==> src/rtl/seg7_scan_display.sv <==
`default_nettype none
// ============================================================================
//  Module      : seg7_scan_display
//  Description : Time-multiplexed 4-digit hexadecimal seven-segment driver for
//                a common-anode, active-low display. The displayed value is
//                snapshotted once per scan frame, and leading zeros can
//                optionally be blanked.
//  Revision    : 1.0 - initial release
// ============================================================================
module seg7_scan_display #(
  parameter int SCAN_DIV = 50000
) (
  input  logic        clock,
  input  logic        clear,
  input  logic        enable,
  input  logic [15:0] value,
  input  logic        blank_lz,
  output logic [6:0]  segments,
  output logic [3:0]  digit_en,
  output logic        frame_done
);

  localparam int            PW     = (SCAN_DIV > 1) ? $clog2(SCAN_DIV) : 1;
  localparam logic [PW-1:0] C_TERM = PW'(SCAN_DIV - 1);
  localparam logic [PW-1:0] C_ONE  = PW'(1);

  logic [PW-1:0] prescaler_q, prescaler_d;
  logic [1:0]    idx_q, idx_d;
  logic [15:0]   snap_q, snap_d;
  logic [6:0]    segments_q, segments_d;
  logic [3:0]    digit_en_q, digit_en_d;
  logic          frame_done_q, frame_done_d;

  logic [3:0]    nibble_w;
  logic          lz_zero_w;

  // Active-low {g,f,e,d,c,b,a} pattern for one hex digit.
  function automatic logic [6:0] hex_to_seg(input logic [3:0] n);
    logic [6:0] s;
    case (n)
      4'h0:    s = 7'b1000000;
      4'h1:    s = 7'b1111001;
      4'h2:    s = 7'b0100100;
      4'h3:    s = 7'b0110000;
      4'h4:    s = 7'b0011001;
      4'h5:    s = 7'b0010010;
      4'h6:    s = 7'b0000010;
      4'h7:    s = 7'b1111000;
      4'h8:    s = 7'b0000000;
      4'h9:    s = 7'b0010000;
      4'hA:    s = 7'b0001000;
      4'hB:    s = 7'b0000011;
      4'hC:    s = 7'b1000110;
      4'hD:    s = 7'b0100001;
      4'hE:    s = 7'b0000110;
      default: s = 7'b0001110;
    endcase
    return s;
  endfunction

  // Scan sequencing: prescaler/digit advance while enabled; the snapshot tracks
  // the input while disabled and is reloaded only at the frame wrap otherwise.
  always_comb begin
    prescaler_d  = prescaler_q;
    idx_d        = idx_q;
    snap_d       = snap_q;
    frame_done_d = 1'b0;
    if (enable) begin
      if (prescaler_q == C_TERM) begin
        prescaler_d = '0;
        idx_d       = idx_q + 2'd1;
        if (idx_q == 2'd3) begin
          snap_d       = value;
          frame_done_d = 1'b1;
        end
      end else begin
        prescaler_d = prescaler_q + C_ONE;
      end
    end else begin
      snap_d = value;
    end
  end

  // Output decode from the post-edge digit index and snapshot, so the anode and
  // segment registers switch on the same edge as the index.
  always_comb begin
    nibble_w  = snap_d[3:0];
    lz_zero_w = 1'b0;
    case (idx_d)
      2'd0: begin
        nibble_w  = snap_d[3:0];
        lz_zero_w = 1'b0;
      end
      2'd1: begin
        nibble_w  = snap_d[7:4];
        lz_zero_w = (snap_d[15:4] == 12'h000);
      end
      2'd2: begin
        nibble_w  = snap_d[11:8];
        lz_zero_w = (snap_d[15:8] == 8'h00);
      end
      default: begin
        nibble_w  = snap_d[15:12];
        lz_zero_w = (snap_d[15:12] == 4'h0);
      end
    endcase

    segments_d = 7'h7F;
    digit_en_d = 4'hF;
    if (enable) begin
      // The anode stays driven for a blanked digit so scan timing is unchanged.
      digit_en_d = ~(4'b0001 << idx_d);
      if (!(blank_lz && lz_zero_w)) begin
        segments_d = hex_to_seg(nibble_w);
      end
    end
  end

  // State and output registers, all cleared asynchronously.
  always_ff @(posedge clock or negedge clear) begin
    if (!clear) begin
      prescaler_q  <= '0;
      idx_q        <= 2'd0;
      snap_q       <= 16'h0000;
      segments_q   <= 7'h7F;
      digit_en_q   <= 4'hF;
      frame_done_q <= 1'b0;
    end else begin
      prescaler_q  <= prescaler_d;
      idx_q        <= idx_d;
      snap_q       <= snap_d;
      segments_q   <= segments_d;
      digit_en_q   <= digit_en_d;
      frame_done_q <= frame_done_d;
    end
  end

  assign segments   = segments_q;
  assign digit_en   = digit_en_q;
  assign frame_done = frame_done_q;

endmodule
`default_nettype wire
==> config.mk <==
export PLATFORM = ihp-sg13g2
export DESIGN_NAME = seg7_scan_display
export DESIGN_NICKNAME = d
export VERILOG_FILES = /design/src/rtl/seg7_scan_display.sv
export SDC_FILE = /design/constraint.sdc
export NUM_CORES = 1
export LEC_CHECK = 0
export BUFFER_PORTS_ARGS = -buffer_cell sg13g2_buf_2
export CAP_MARGIN = 10
export CORE_MARGIN = 24
export CORE_UTILIZATION = 50
export DETAILED_ROUTE_END_ITERATION = 8
export PLACE_DENSITY = 0.7
export SLEW_MARGIN = 25
export SYNTH_ARGS = -nofsm -noshare
export SYNTH_HDL_FRONTEND = slang
export SYNTH_SLANG_ARGS = --single-unit
export TNS_END_PERCENT = 100
==> constraint.sdc <==
create_clock -name clock -period 4.7 [get_ports clock]
set_input_delay 0.47 -clock clock [delete_from_list [all_inputs] [get_ports clock]]
set_output_delay 0.47 -clock clock [all_outputs]
set_load 0.01 [all_outputs]
# Yosys cells after proc, flatten, opt, wreduce, memory -nomap -nowiden
# Memory sizes are Yosys's and may differ from the RTL's.
# Index checks and enable logic that the tools add are counted.
# W data, S select, Z words.
[word_totals]
ram_bits = 0
reg_bits = 46
inputBits = 20
mem_bits_ro = 112
latchBits = 0
out_inout_bits = 12
mem_count = 1
[op_classes]
shifts = 1
order_cmp = 0
n_eq_ne = 4
reduce_logical = 5
n_mux = 14
n_addsub = 2
bitwise_logic = 1
n_div = 0
n_mul = 0
[memory_table]
columns = ["name", "words", "width", "rd", "rd_ports_with_merged_regs", "wr", "line_no", "rtl"]
rows = [
  ["(name not given)", 16, 7, 1, 0, 0, "40", "case (n)"],
]
[op_table]
columns = ["cell", "count"]
rows = [
  ["$mux W16", 4],
  ["$add A16 B1 Y16 const B", 1],
  ["$eq A16 B16 Y1 const B", 1],
  ["$mux W7", 2],
  ["$logic_not A12 Y1", 1],
  ["$pmux W4 S3", 1],
  ["$logic_not A8 Y1", 1],
  ["$eq A2 B2 Y1 const B", 2],
  ["$logic_not A4 Y1", 1],
  ["$mux W2", 2],
  ["$mux W4", 1],
  ["$not A4 Y4", 1],
  ["$shl A1 B2 Y4 const A", 1],
  ["$mux W1", 3],
  ["$pmux W1 S3", 1],
  ["$add A2 B1 Y2 const B", 1],
  ["$eq A2 B1 Y1 const B", 1],
  ["$logic_not A2 Y1", 1],
  ["$logic_and A1 B1 Y1", 1],
]

# Depth between registers and ports, before layout
# Gate-level depths: netlist of run 1.
[logic_depth]
depth_word = 9
ltp_mapped = 13
depth_no_buf = 9

# Worst setup path before layout of run 1
# No wires, ideal clock.
[synth_path]
path_type = "input to register"
startpoint = "input enable"
endpoint = "register segments_q[0], in the netlist segments[0]"
setup_ps = 139
n_path_buf = 4
path_stages = 13
path_slack_ps = 2784
t_required_ps = 4561
arrival_time_ps = 1776
cell_sequence = "buf_2 inv_1 nor2_2 nand3_1 buf_4 buf_8 o21ai_1 a21oi_1 a22oi_1 buf_8 xnor2_1 nor3_1 nor4_1"
[synth_via]
elab_chain_len = 6
word_cells_on_any_way = 14
classes_between = "eq/ne (2); mux (6); reduce/logical (5); memory (1)"
[synth_rtl]
columns = ["item", "line_no", "rtl"]
rows = [
  ["start, declared", "15", "input logic enable,"],
  ["$mux W2 or $mux W16 (tied branches)", "68", "if (enable) begin"],
  ["$eq A2 B2 Y1, or another cell as far along", "89", "case (idx_d)"],
  ["$pmux W4 S3 or $pmux W1 S3 (tied branches)", "89", ""],
  ["$mem_v2 Z16 W7 or $logic_and A1 B1 Y1 (tied branches)", "--", ""],
  ["$mux W7", "113", "if (!(blank_lz && lz_zero_w)) begin"],
  ["$mux W7 *", "110", "if (enable) begin"],
  ["end signal, assigned", "132", "segments_q <= segments_d;"],
  ["end, declared", "30", "logic [6:0] segments_q, segments_d;"],
]
# Mark *: on every way between the ends. The rest lies on a longest branch, timed or not.
# A chain may end at the register's enable or synchronous reset.

# Worst setup path in the final report of run 1
[layout_path]
startpoint = "register prescaler_q[0]"
endpoint = "register segments_q[3], in the netlist segments[3]"
[layout_via]
elab_chain_len = 8
word_cells_on_any_way = 17
classes_between = "eq/ne (3); mux (8); reduce/logical (5); memory (1)"
[layout_rtl]
columns = ["item", "line_no", "rtl"]
rows = [
  ["start, declared", "27", "logic [PW-1:0] prescaler_q, prescaler_d;"],
  ["start signal, assigned", "129", "prescaler_q <= prescaler_d;"],
  ["$eq A16 B16 Y1 *", "69", "if (prescaler_q == C_TERM) begin"],
  ["$mux W2 or $mux W16 (tied branches)", "69", ""],
  ["$mux W2 or $mux W16 (tied branches)", "68", ""],
  ["$eq A2 B2 Y1, or another cell as far along", "89", ""],
  ["$pmux W4 S3 or $pmux W1 S3 (tied branches)", "89", ""],
  ["$mem_v2 Z16 W7 or $logic_and A1 B1 Y1 (tied branches)", "--", ""],
  ["$mux W7 *", "113", ""],
  ["$mux W7 *", "110", ""],
]
# Marked as above.

==> flow_metrics.py, run 1 <==
metrics = {
    "outcome": {
        "status": "complete, no violations",
    },
    "power_and_ir_drop": {
        "ir_drop_mv": 1.66,
        "p_int_mw": 0.711,
        "clockPowerShare": 0.180,
        "swShare": 0.195,
        "combPwrFrac": 0.129,
        "seqPwrFrac": 0.692,
        "leakagePower_nw": 297,
        "power_density_nw_per_um2": 159,
        "power.switching_mw": 0.172,
    },
    "layout": {
        "drive_above_1_share": 0.151,
        "finish.instance_area_sq_um": 5570,
        "nets": 378,
        "layout_common_cells": "dfrbpq_1, buf_2, mux2_1",
        "antenna-diode-count": 0,
        "layout_commonest_cell": "dfrbpq_1",
        "area_growth_pct": 8.30,
    },
    "clock_tree": {
        "clock-sinks": 46,
        "cts-root-buf": "buf_4",
        "clk_latency_ns": 0.24,
        "cts_resized": 0,
        "postCtsHoldBufs": 0,
        "numCtsBuffers": 9,
        "cts_buffer_depth": 2,
        "cts_tree": "built",
        "clk_pin_slew_ns": 0.05,
        "post-cts-setup-buffers": 0,
        "htreeDepth": 3,
    },
    "grt": {
        "grt_pass1_vias": 2363,
        "grt_max_degree": 9,
        "grt_pass1_wl_um": 14600,
        "antenna_found_initial": 0,
        "grt_overflow": 0,
        "track_usage": 0.0587,
    },
    "placed_design": {
        "post_dp_cell_area_sq_um": 5430,
        "portBuffers": 31,
        "place_hpwl_um": 7170,
        "routabilityCongestion": 0.477,
        "pre_cts_ws_ns": 2.31,
    },
    "logic_synthesis": {
        "netlist_area_sq_um": 5140,
        "synth_nets": 325,
        "synth-compound-area-share": 0.122,
        "syn_area_per_cell_sq_um": 16.9,
        "muxShareOfSynthArea": 0.121,
        "synth-simple-area-share": 0.213,
        "yosys.area.top_type": "dfrbpq_1",
        "ys_types": 36,
        "synth-seq-cells": 46,
        "synth_xor_area_frac": 0.0424,
        "synth_comb_area_leader": "simple AND/OR/NAND/NOR gates",
        "synth_warnings": 1,
        "syn_inst": 305,
        "synthTopCellsByArea": "dfrbpq_1, mux2_1, o21ai_1",
        "yosysSeqAreaShare": 0.438,
        "synth_top_area_share": 0.438,
    },
    "sta": {
        "finClkSkew_ns": 0.0114,
        "drv_slew": 0,
        "drv_fanout": 0,
        "rsz0062_at_grt": "no",
        "worst_slack_ns": 2.34,
        "setup_violations": 0,
        "min_period_ns": 2.36,
        "slew_headroom": 0.858,
        "tightest_slew_ns": 0.355,
        "period_share": 0.501,
        "tns_ns": 0,
        "hold_viol": 0,
        "holdWs_ns": 0.298,
        "fmax_mhz": 424,
    },
    "route": {
        "vias": 2337,
        "drc": 0,
        "postRouteAntennaNets": 0,
        "drt_pre_antenna_iters": 4,
        "routedWlPerCell_um": 25.5,
        "metal3_length_um": 4250,
        "viasPerCell": 6.53,
        "routed.top_layer": "Metal4",
        "wl_metal4_um": 202,
        "drt_wl_total_um": 9130,
        "drt_iter0_markers": 149,
        "wirelength_metal2_um": 4680,
    },
    "die": {
        "io_pins": 32,
        "core_sq_um": 9950,
        "die_y_um": 149,
        "start_util": 0.516,
        "num_rows": 26,
        "taps": 0,
        "dieArea_sq_um": 22300,
        "die_x_um": 149,
    },
    "critical_path": {
        "cp.required_ns": 4.79,
        "critPathArrivalTime_ns": 2.45,
        "setup.worst_path.start_class": "flip-flop",
        "worstPathMaxFanout": 8,
        "cp-end-kind": "flip-flop",
        "critPathKind": "reg2reg",
        "r2r_slack_ns": 2.34,
    },
    "worst_hold_path": {
        "hp-class": "reg2reg",
    },
    "job": {
        "max_cap_violations": 0,
    },
}
## worst paths after layout
check | to | from | cells past startpoint
max reg2reg | segments[3] | prescaler_q[0] | 12
min | prescaler_q[7] | prescaler_q[7] | 1
max in group asynchronous | digit_en[2] | clear | 4
max | segments[3] | prescaler_q[0] | 12
min in group asynchronous | snap_q[2] | clear | 1
min reg2reg | prescaler_q[7] | prescaler_q[7] | 1
## kinds of logic after synthesis
kind of cell,after synthesis
simple gates,114
mux,32
buf+inv,39
flops,46
xor+xnor,15
compound gates,59
## cells in the mapped netlist (all sizes together)
master and number:
a21o 5, a21oi 15, a221oi 11, a22oi 6
and2 12, and3 5, and4 3, buf 15
dfrbpq 46, inv 24, mux2 30, mux4 2
nand2 15, nand2b 8, nand3 13, nand4 3
nor2 20, nor2b 7, nor3 13, nor4 6
o21ai 22, or2 7, or3 1, or4 1
xnor2 11, xor2 4
## power groups by stage
stage	registers (mW)	clock network [mW]	logic, mW
finish	0.611	0.159	0.114
global route	0.614	0.180	0.126
CTS	0.611	0.164	0.114
detailed placement	0.618	0	0.113
global placement	0.615	0	0.111
floorplan	0.609	0	0.0809
## final cells by class
| type | instances | area [sq um] |
|---|---|---|
| inverter | 24 | 142 |
| sequential | 46 | 2250 |
| fill | 571 | 4390 |
| clock inverter | 2 | 10.9 |
| multi-input combinational | 220 | 2560 |
| clock buffer | 9 | 131 |
| timing repair buffer | 57 | 470 |
## routing by layer
layer | global-route usage | vias to the layer above
Metal3 | 0.0918 | 41
Metal5 | 0 | -
Metal4 | 0 | 0
Metal1 | - | 1215
Metal2 | 0.149 | 1081
## registers in the layout (all words and copies together), names as in the netlist
register,flops
prescaler_q,16
frame_done,1
digit_en,4
idx_q,2
snap_q,16
segments,7
## stage by stage
| step | instances | power, mW | utilization |
|---|---|---|---|
| after global routing | 358 | 0.920 | 0.559 |
| after CTS | 358 | 0.889 | 0.559 |
| final | 358 | 0.884 | 0.559 |
| after global placement | 347 | 0.727 | 0.545 |
| after detailed placement | 347 | 0.731 | 0.545 |
| after floorplan | 305 | 0.690 | - |
## critical path, stage by stage, from the launching register on
cell and delay, ns:
dfrbpq_1 0.24, nand4_1 0.24, nor2_2 0.19, nand3_1 0.18
buf_1 0.18, buf_1 0.16, a221oi_1 0.16, nor2_1 0.07
a22oi_1 0.22, buf_1 0.23, nor2_1 0.09, and3_1 0.12
nor4_2 0.15
Note: power is estimated with default switching activity, not from simulation.
==> inputs of run 2 (changes only) <==
Clock period 4.7 ns to 2.2 ns, I/O delays scaled along.
==> run 2 against run 1 <==
Against the previous run: count of clock-buffer cells in the layout stayed put; via count decreased by 0.51%; cell count increased by 1.7%; die area did not move; setup slack got worse by 2.2 ns; global-route usage decreased by 0.40 points; critical endpoint is now segments[0]; highest routed layer unchanged.
==> flow_metrics.py, run 2 (synthesis results as in run 1) <==
metrics = {
    "clock_tree": {
        "clock-sinks": 46,
        "cts-root-buf": "buf_4",
        "postCtsHoldBufs": 0,
        "numCtsBuffers": 9,
        "cts_tree": "built",
        "htreeDepth": 3,
        "cts_buffer_depth": 2,
        "clk_pin_slew_ns": 0.04,
        "clk_latency_ns": 0.23,
        "cts_resized": 0,
    },
    "critical_path": {
        "worstPathMaxFanout": 7,
        "cp.required_ns": 2.29,
        "setup.worst_path.start_class": "flip-flop",
        "cp-end-kind": "flip-flop",
        "critPathArrivalTime_ns": 2.10,
        "critPathKind": "reg2reg",
    },
    "power_and_ir_drop": {
        "swShare": 0.189,
        "leakagePower_nw": 294,
        "power_mw": 1.88,
        "clockPowerShare": 0.176,
        "power_density_nw_per_um2": 334,
        "ir_drop_mv": 3.77,
        "combPwrFrac": 0.130,
        "power.switching_mw": 0.355,
        "seqPwrFrac": 0.694,
        "p_int_mw": 1.52,
    },
    "route": {
        "viasPerCell": 6.39,
        "drt_iter0_markers": 146,
        "routedWlPerCell_um": 24.1,
        "drt_wl_total_um": 8780,
        "drt_pre_antenna_iters": 4,
        "drc": 0,
        "vias": 2325,
        "postRouteAntennaNets": 0,
    },
    "layout": {
        "area_growth_pct": 9.50,
        "seq_area_sq_um": 2250,
        "antenna-diode-count": 0,
        "drive_above_1_share": 0.159,
        "layout_common_cells": "dfrbpq_1, buf_2, mux2_1",
        "nets": 384,
        "fillers": 562,
        "layout_commonest_cell": "dfrbpq_1",
        "multiInputGateArea_sq_um": 2560,
    },
    "grt": {
        "antenna_found_initial": 0,
        "grt_overflow": 0,
        "grt_pass1_wl_um": 13800,
        "grt_pass1_vias": 2335,
        "grt_max_degree": 9,
        "track_usage": 0.0546,
    },
    "placed_design": {
        "routabilityCongestion": 0.472,
        "place_hpwl_um": 7000,
        "portBuffers": 31,
    },
    "sta": {
        "slew_headroom": 0.870,
        "min_period_ns": 2.01,
        "drv_slew": 0,
        "hold_viol": 0,
        "rsz0062_at_grt": "no",
        "tightest_slew_ns": 0.325,
        "finClkSkew_ns": 0.00938,
        "tns_ns": 0,
        "period_share": 0.913,
        "fmax_mhz": 498,
        "drv_fanout": 0,
        "setup_violations": 0,
    },
    "outcome": {
        "status": "complete, no violations",
    },
    "die": {
        "dieArea_sq_um": 22300,
        "die_y_um": 149,
        "num_rows": 26,
        "die_x_um": 149,
        "core_sq_um": 9950,
        "io_pins": 32,
        "start_util": 0.516,
        "taps": 0,
    },
    "job": {
        "max_cap_violations": 0,
    },
    "worst_hold_path": {
        "hp-class": "in2reg",
    },
}
## run 2: final cells by class
| type | instances | area share |
|---|---|---|
| Clock inverter | 2 | 0.00193 |
| Sequential cell | 46 | 0.400 |
| Timing Repair Buffer | 63 | 0.0945 |
| Inverter | 24 | 0.0251 |
| Clock buffer | 9 | 0.0232 |
| Multi-Input combinational cell | 220 | 0.455 |
## run 2: what timing repair did
action	4_1_cts	5_1_grt
setup buffers	0	2
endpoints found under the setup margin	0	7
endpoints found under the hold margin	0	0
## run 2: power groups by stage
stage	logic, mW	registers (mW)	clock network (mW)
floorplan	0.173	1.30	0
global placement	0.241	1.31	0
detailed placement	0.243	1.32	0
CTS	0.246	1.30	0.340
global route	0.274	1.31	0.372
finish	0.243	1.30	0.331
## run 2: layer usage
layer   share of wire  track usage  wire length, um
Metal5              0            0                0
Metal2           0.51        0.129             4500
Metal4          0.022     0.000830              189
Metal3           0.47       0.0924             4090
## run 2: worst paths after layout
| check | start | endpoint | depth (start not counted) | slack, ns |
|---|---|---|---|---|
| setup / recovery | prescaler_q[0] | segments[0] | 10 | 0.19 |
| hold / removal | enable | prescaler_q[0] | 2 | 0.17 |
| setup reg to reg | prescaler_q[0] | segments[0] | 10 | 0.19 |
| hold reg to reg | prescaler_q[7] | prescaler_q[7] | 1 | 0.30 |
| max in group asynchronous | clear | digit_en[2] | 4 | 1.38 |
| min in group asynchronous | clear | snap_q[0] | 1 | 0.22 |
## run 2: worst max-delay path, cell delays in order (launching register included)
cell,delay (ns)
dfrbpq_1,0.25
nand4_1,0.24
or2_1,0.23
or3_1,0.24
a21oi_2,0.11
o21ai_1,0.07
a22oi_1,0.27
buf_2,0.20
nor2_2,0.05
nor2b_1,0.09
nor4_1,0.12
## run 2: per-stage QoR
| step | setup slack [ns] | util | instances | area, sq um | hold WS (ns) |
|---|---|---|---|---|---|
| after global placement | 0.0636 | 0.549 | 351 | 5460 | 0.290 |
| after global routing | 0.00170 | 0.565 | 364 | 5630 | 0.173 |
| final | 0.191 | 0.565 | 364 | 5630 | 0.171 |
| after detailed placement | 0.0772 | 0.549 | 351 | 5460 | 0.299 |
| after CTS | 0.0759 | 0.563 | 362 | 5610 | 0.164 |
| after floorplan | 0.464 | - | 305 | 5140 | 0.269 |
==> inputs of run 3 (changes only) <==
Settings changed: PLACE_DENSITY 0.7 to default, PLACE_DENSITY_LB_ADDON from default to 0.05.
Clock period 2.2 ns to 2.55 ns, I/O delays scaled along.
==> run 3 against run 2 <==
Against the previous run: sequential power decreased by 14%; critical path depth grew 1; worst hold slack better by 0.059 ns; count of clock-buffer cells in the layout stayed put; die area is the same; non-clock buffer count shrank 5; cell count shrank 1.4%; via count is 0.73% lower; clock skew up 0.0028 ns; setup slack improved by 0.082 ns; clock power is 12% lower; largest cell class unchanged; largest power group unchanged; highest routed layer unchanged.
==> flow_metrics.py, run 3 (synthesis results as in run 1) <==
metrics = {
    "clock_tree": {
        "clk_latency_ns": 0.23,
        "numCtsBuffers": 9,
        "postCtsHoldBufs": 0,
        "cts_buffer_depth": 2,
        "htreeDepth": 3,
        "cts_tree": "built",
        "cts_resized": 0,
        "clock-sinks": 46,
        "cts-root-buf": "buf_4",
        "clk_pin_slew_ns": 0.05,
        "post-cts-setup-buffers": 0,
    },
    "grt": {
        "grt_pass1_wl_um": 14700,
        "grt_max_degree": 9,
        "track_usage": 0.0584,
        "grt_pass1_vias": 2414,
        "grt_overflow": 0,
        "antenna_found_initial": 0,
    },
    "layout": {
        "layout_commonest_cell": "dfrbpq_1",
        "instances_no_fill": 359,
        "drive_above_1_share": 0.156,
        "layout_common_cells": "dfrbpq_1, buf_2, mux2_1",
        "nets": 379,
        "area_growth_pct": 8.51,
        "antenna-diode-count": 0,
        "fillers": 568,
        "fin_util": 0.560,
    },
    "placed_design": {
        "place_hpwl_um": 7170,
        "pre_cts_ws_ns": 0.299,
        "dp.cells": 348,
        "portBuffers": 31,
        "routabilityCongestion": 0.473,
    },
    "critical_path": {
        "cp.required_ns": 2.64,
        "ff2ff_path_depth": 11,
        "worstPathMaxFanout": 8,
        "r2r_start": "prescaler_q[0]",
        "critPathKind": "reg2reg",
        "critPathArrivalTime_ns": 2.37,
        "cp-startpoint": "prescaler_q[0]",
        "setup.worst_path.start_class": "flip-flop",
        "cp-end-kind": "flip-flop",
    },
    "route": {
        "metal3_length_um": 4260,
        "viasPerCell": 6.43,
        "drt_iter0_markers": 174,
        "wirelength_metal2_um": 4710,
        "vias": 2308,
        "drt_pre_antenna_iters": 4,
        "routedWlPerCell_um": 25.3,
        "postRouteAntennaNets": 0,
        "wl_metal4_um": 118,
        "drt_wl_total_um": 9100,
        "drc": 0,
    },
    "sta": {
        "tns_ns": 0,
        "fmax_mhz": 439,
        "drv_fanout": 0,
        "worst_slack_ns": 0.273,
        "min_period_ns": 2.28,
        "setup_violations": 0,
        "slew_headroom": 0.860,
        "tightest_slew_ns": 0.350,
        "drv_slew": 0,
        "period_share": 0.893,
        "hold_viol": 0,
        "finClkSkew_ns": 0.0121,
        "rsz0062_at_grt": "no",
    },
    "die": {
        "dieArea_sq_um": 22300,
        "die_x_um": 149,
        "die_y_um": 149,
        "core_sq_um": 9950,
        "num_rows": 26,
        "start_util": 0.516,
        "taps": 0,
        "io_pins": 32,
    },
    "power_and_ir_drop": {
        "ir_drop_mv": 1.80,
        "power_density_nw_per_um2": 291,
        "leakagePower_nw": 295,
    },
    "worst_hold_path": {
        "min_path_cells": 2,
        "min_from": "value[2]",
        "hp-class": "in2reg",
    },
    "outcome": {
        "status": "complete, no violations",
    },
    "job": {
        "max_cap_violations": 0,
    },
}
run 3: changes by cell type in the layout (fill, tap and decap cells not counted), sizes merged:
cell and delta:
buf -5
run 3: through the flow:
step	power [mW]	hold slack (ns)	instance area, sq um
global route	1.70	0.212	5580
detailed placement	1.35	0.288	5440
floorplan	1.27	0.269	5140
finish	1.62	0.230	5580
global placement	1.34	0.288	5440
CTS	1.63	0.219	5580
run 3: layout make-up:
type                       instances  area (sq um)  share of cell area
clock inverter                     2          10.9             0.00195
timing repair buffer              58           481              0.0862
multi-input combinational        220          2560               0.459
inverter                          24           142              0.0254
sequential                        46          2250               0.404
clock buffer                       9           131              0.0234
run 3: final timing paths:
check | endpoint | slack, ns
setup reg to reg | segments[3] | 0.27
max in group asynchronous | prescaler_q[6] | 1.62
hold / removal | snap_q[2] | 0.23
setup / recovery | segments[3] | 0.27
hold reg to reg | prescaler_q[3] | 0.30
min in group asynchronous | snap_q[2] | 0.26
run 3: worst max-delay path, cell delays in order (launching register included):
cell	delay (ns)
dfrbpq_1	0.24
and4_1	0.20
nand2_1	0.18
nor3_2	0.34
buf_1	0.27
a21oi_1	0.12
o21ai_1	0.06
a22oi_1	0.20
buf_1	0.19
nor2_1	0.13
and3_1	0.16
nor4_2	0.04
run 3: metal layers:
metal / GRT usage / vias up / share of wire
Metal1: - / 1221 / -
Metal2: 0.145 / 1057 / 0.52
Metal3: 0.0943 / 30 / 0.47
Metal4: 0 / 0 / 0.013
Metal5: 0 / - / 0
run 3: power breakdown:
part           internal, mW  total [mW]  switching (mW)
Clock                 0.132       0.290           0.157
Combinational         0.105       0.208           0.103
Sequential             1.07        1.12          0.0505
Total                  1.31        1.62           0.311
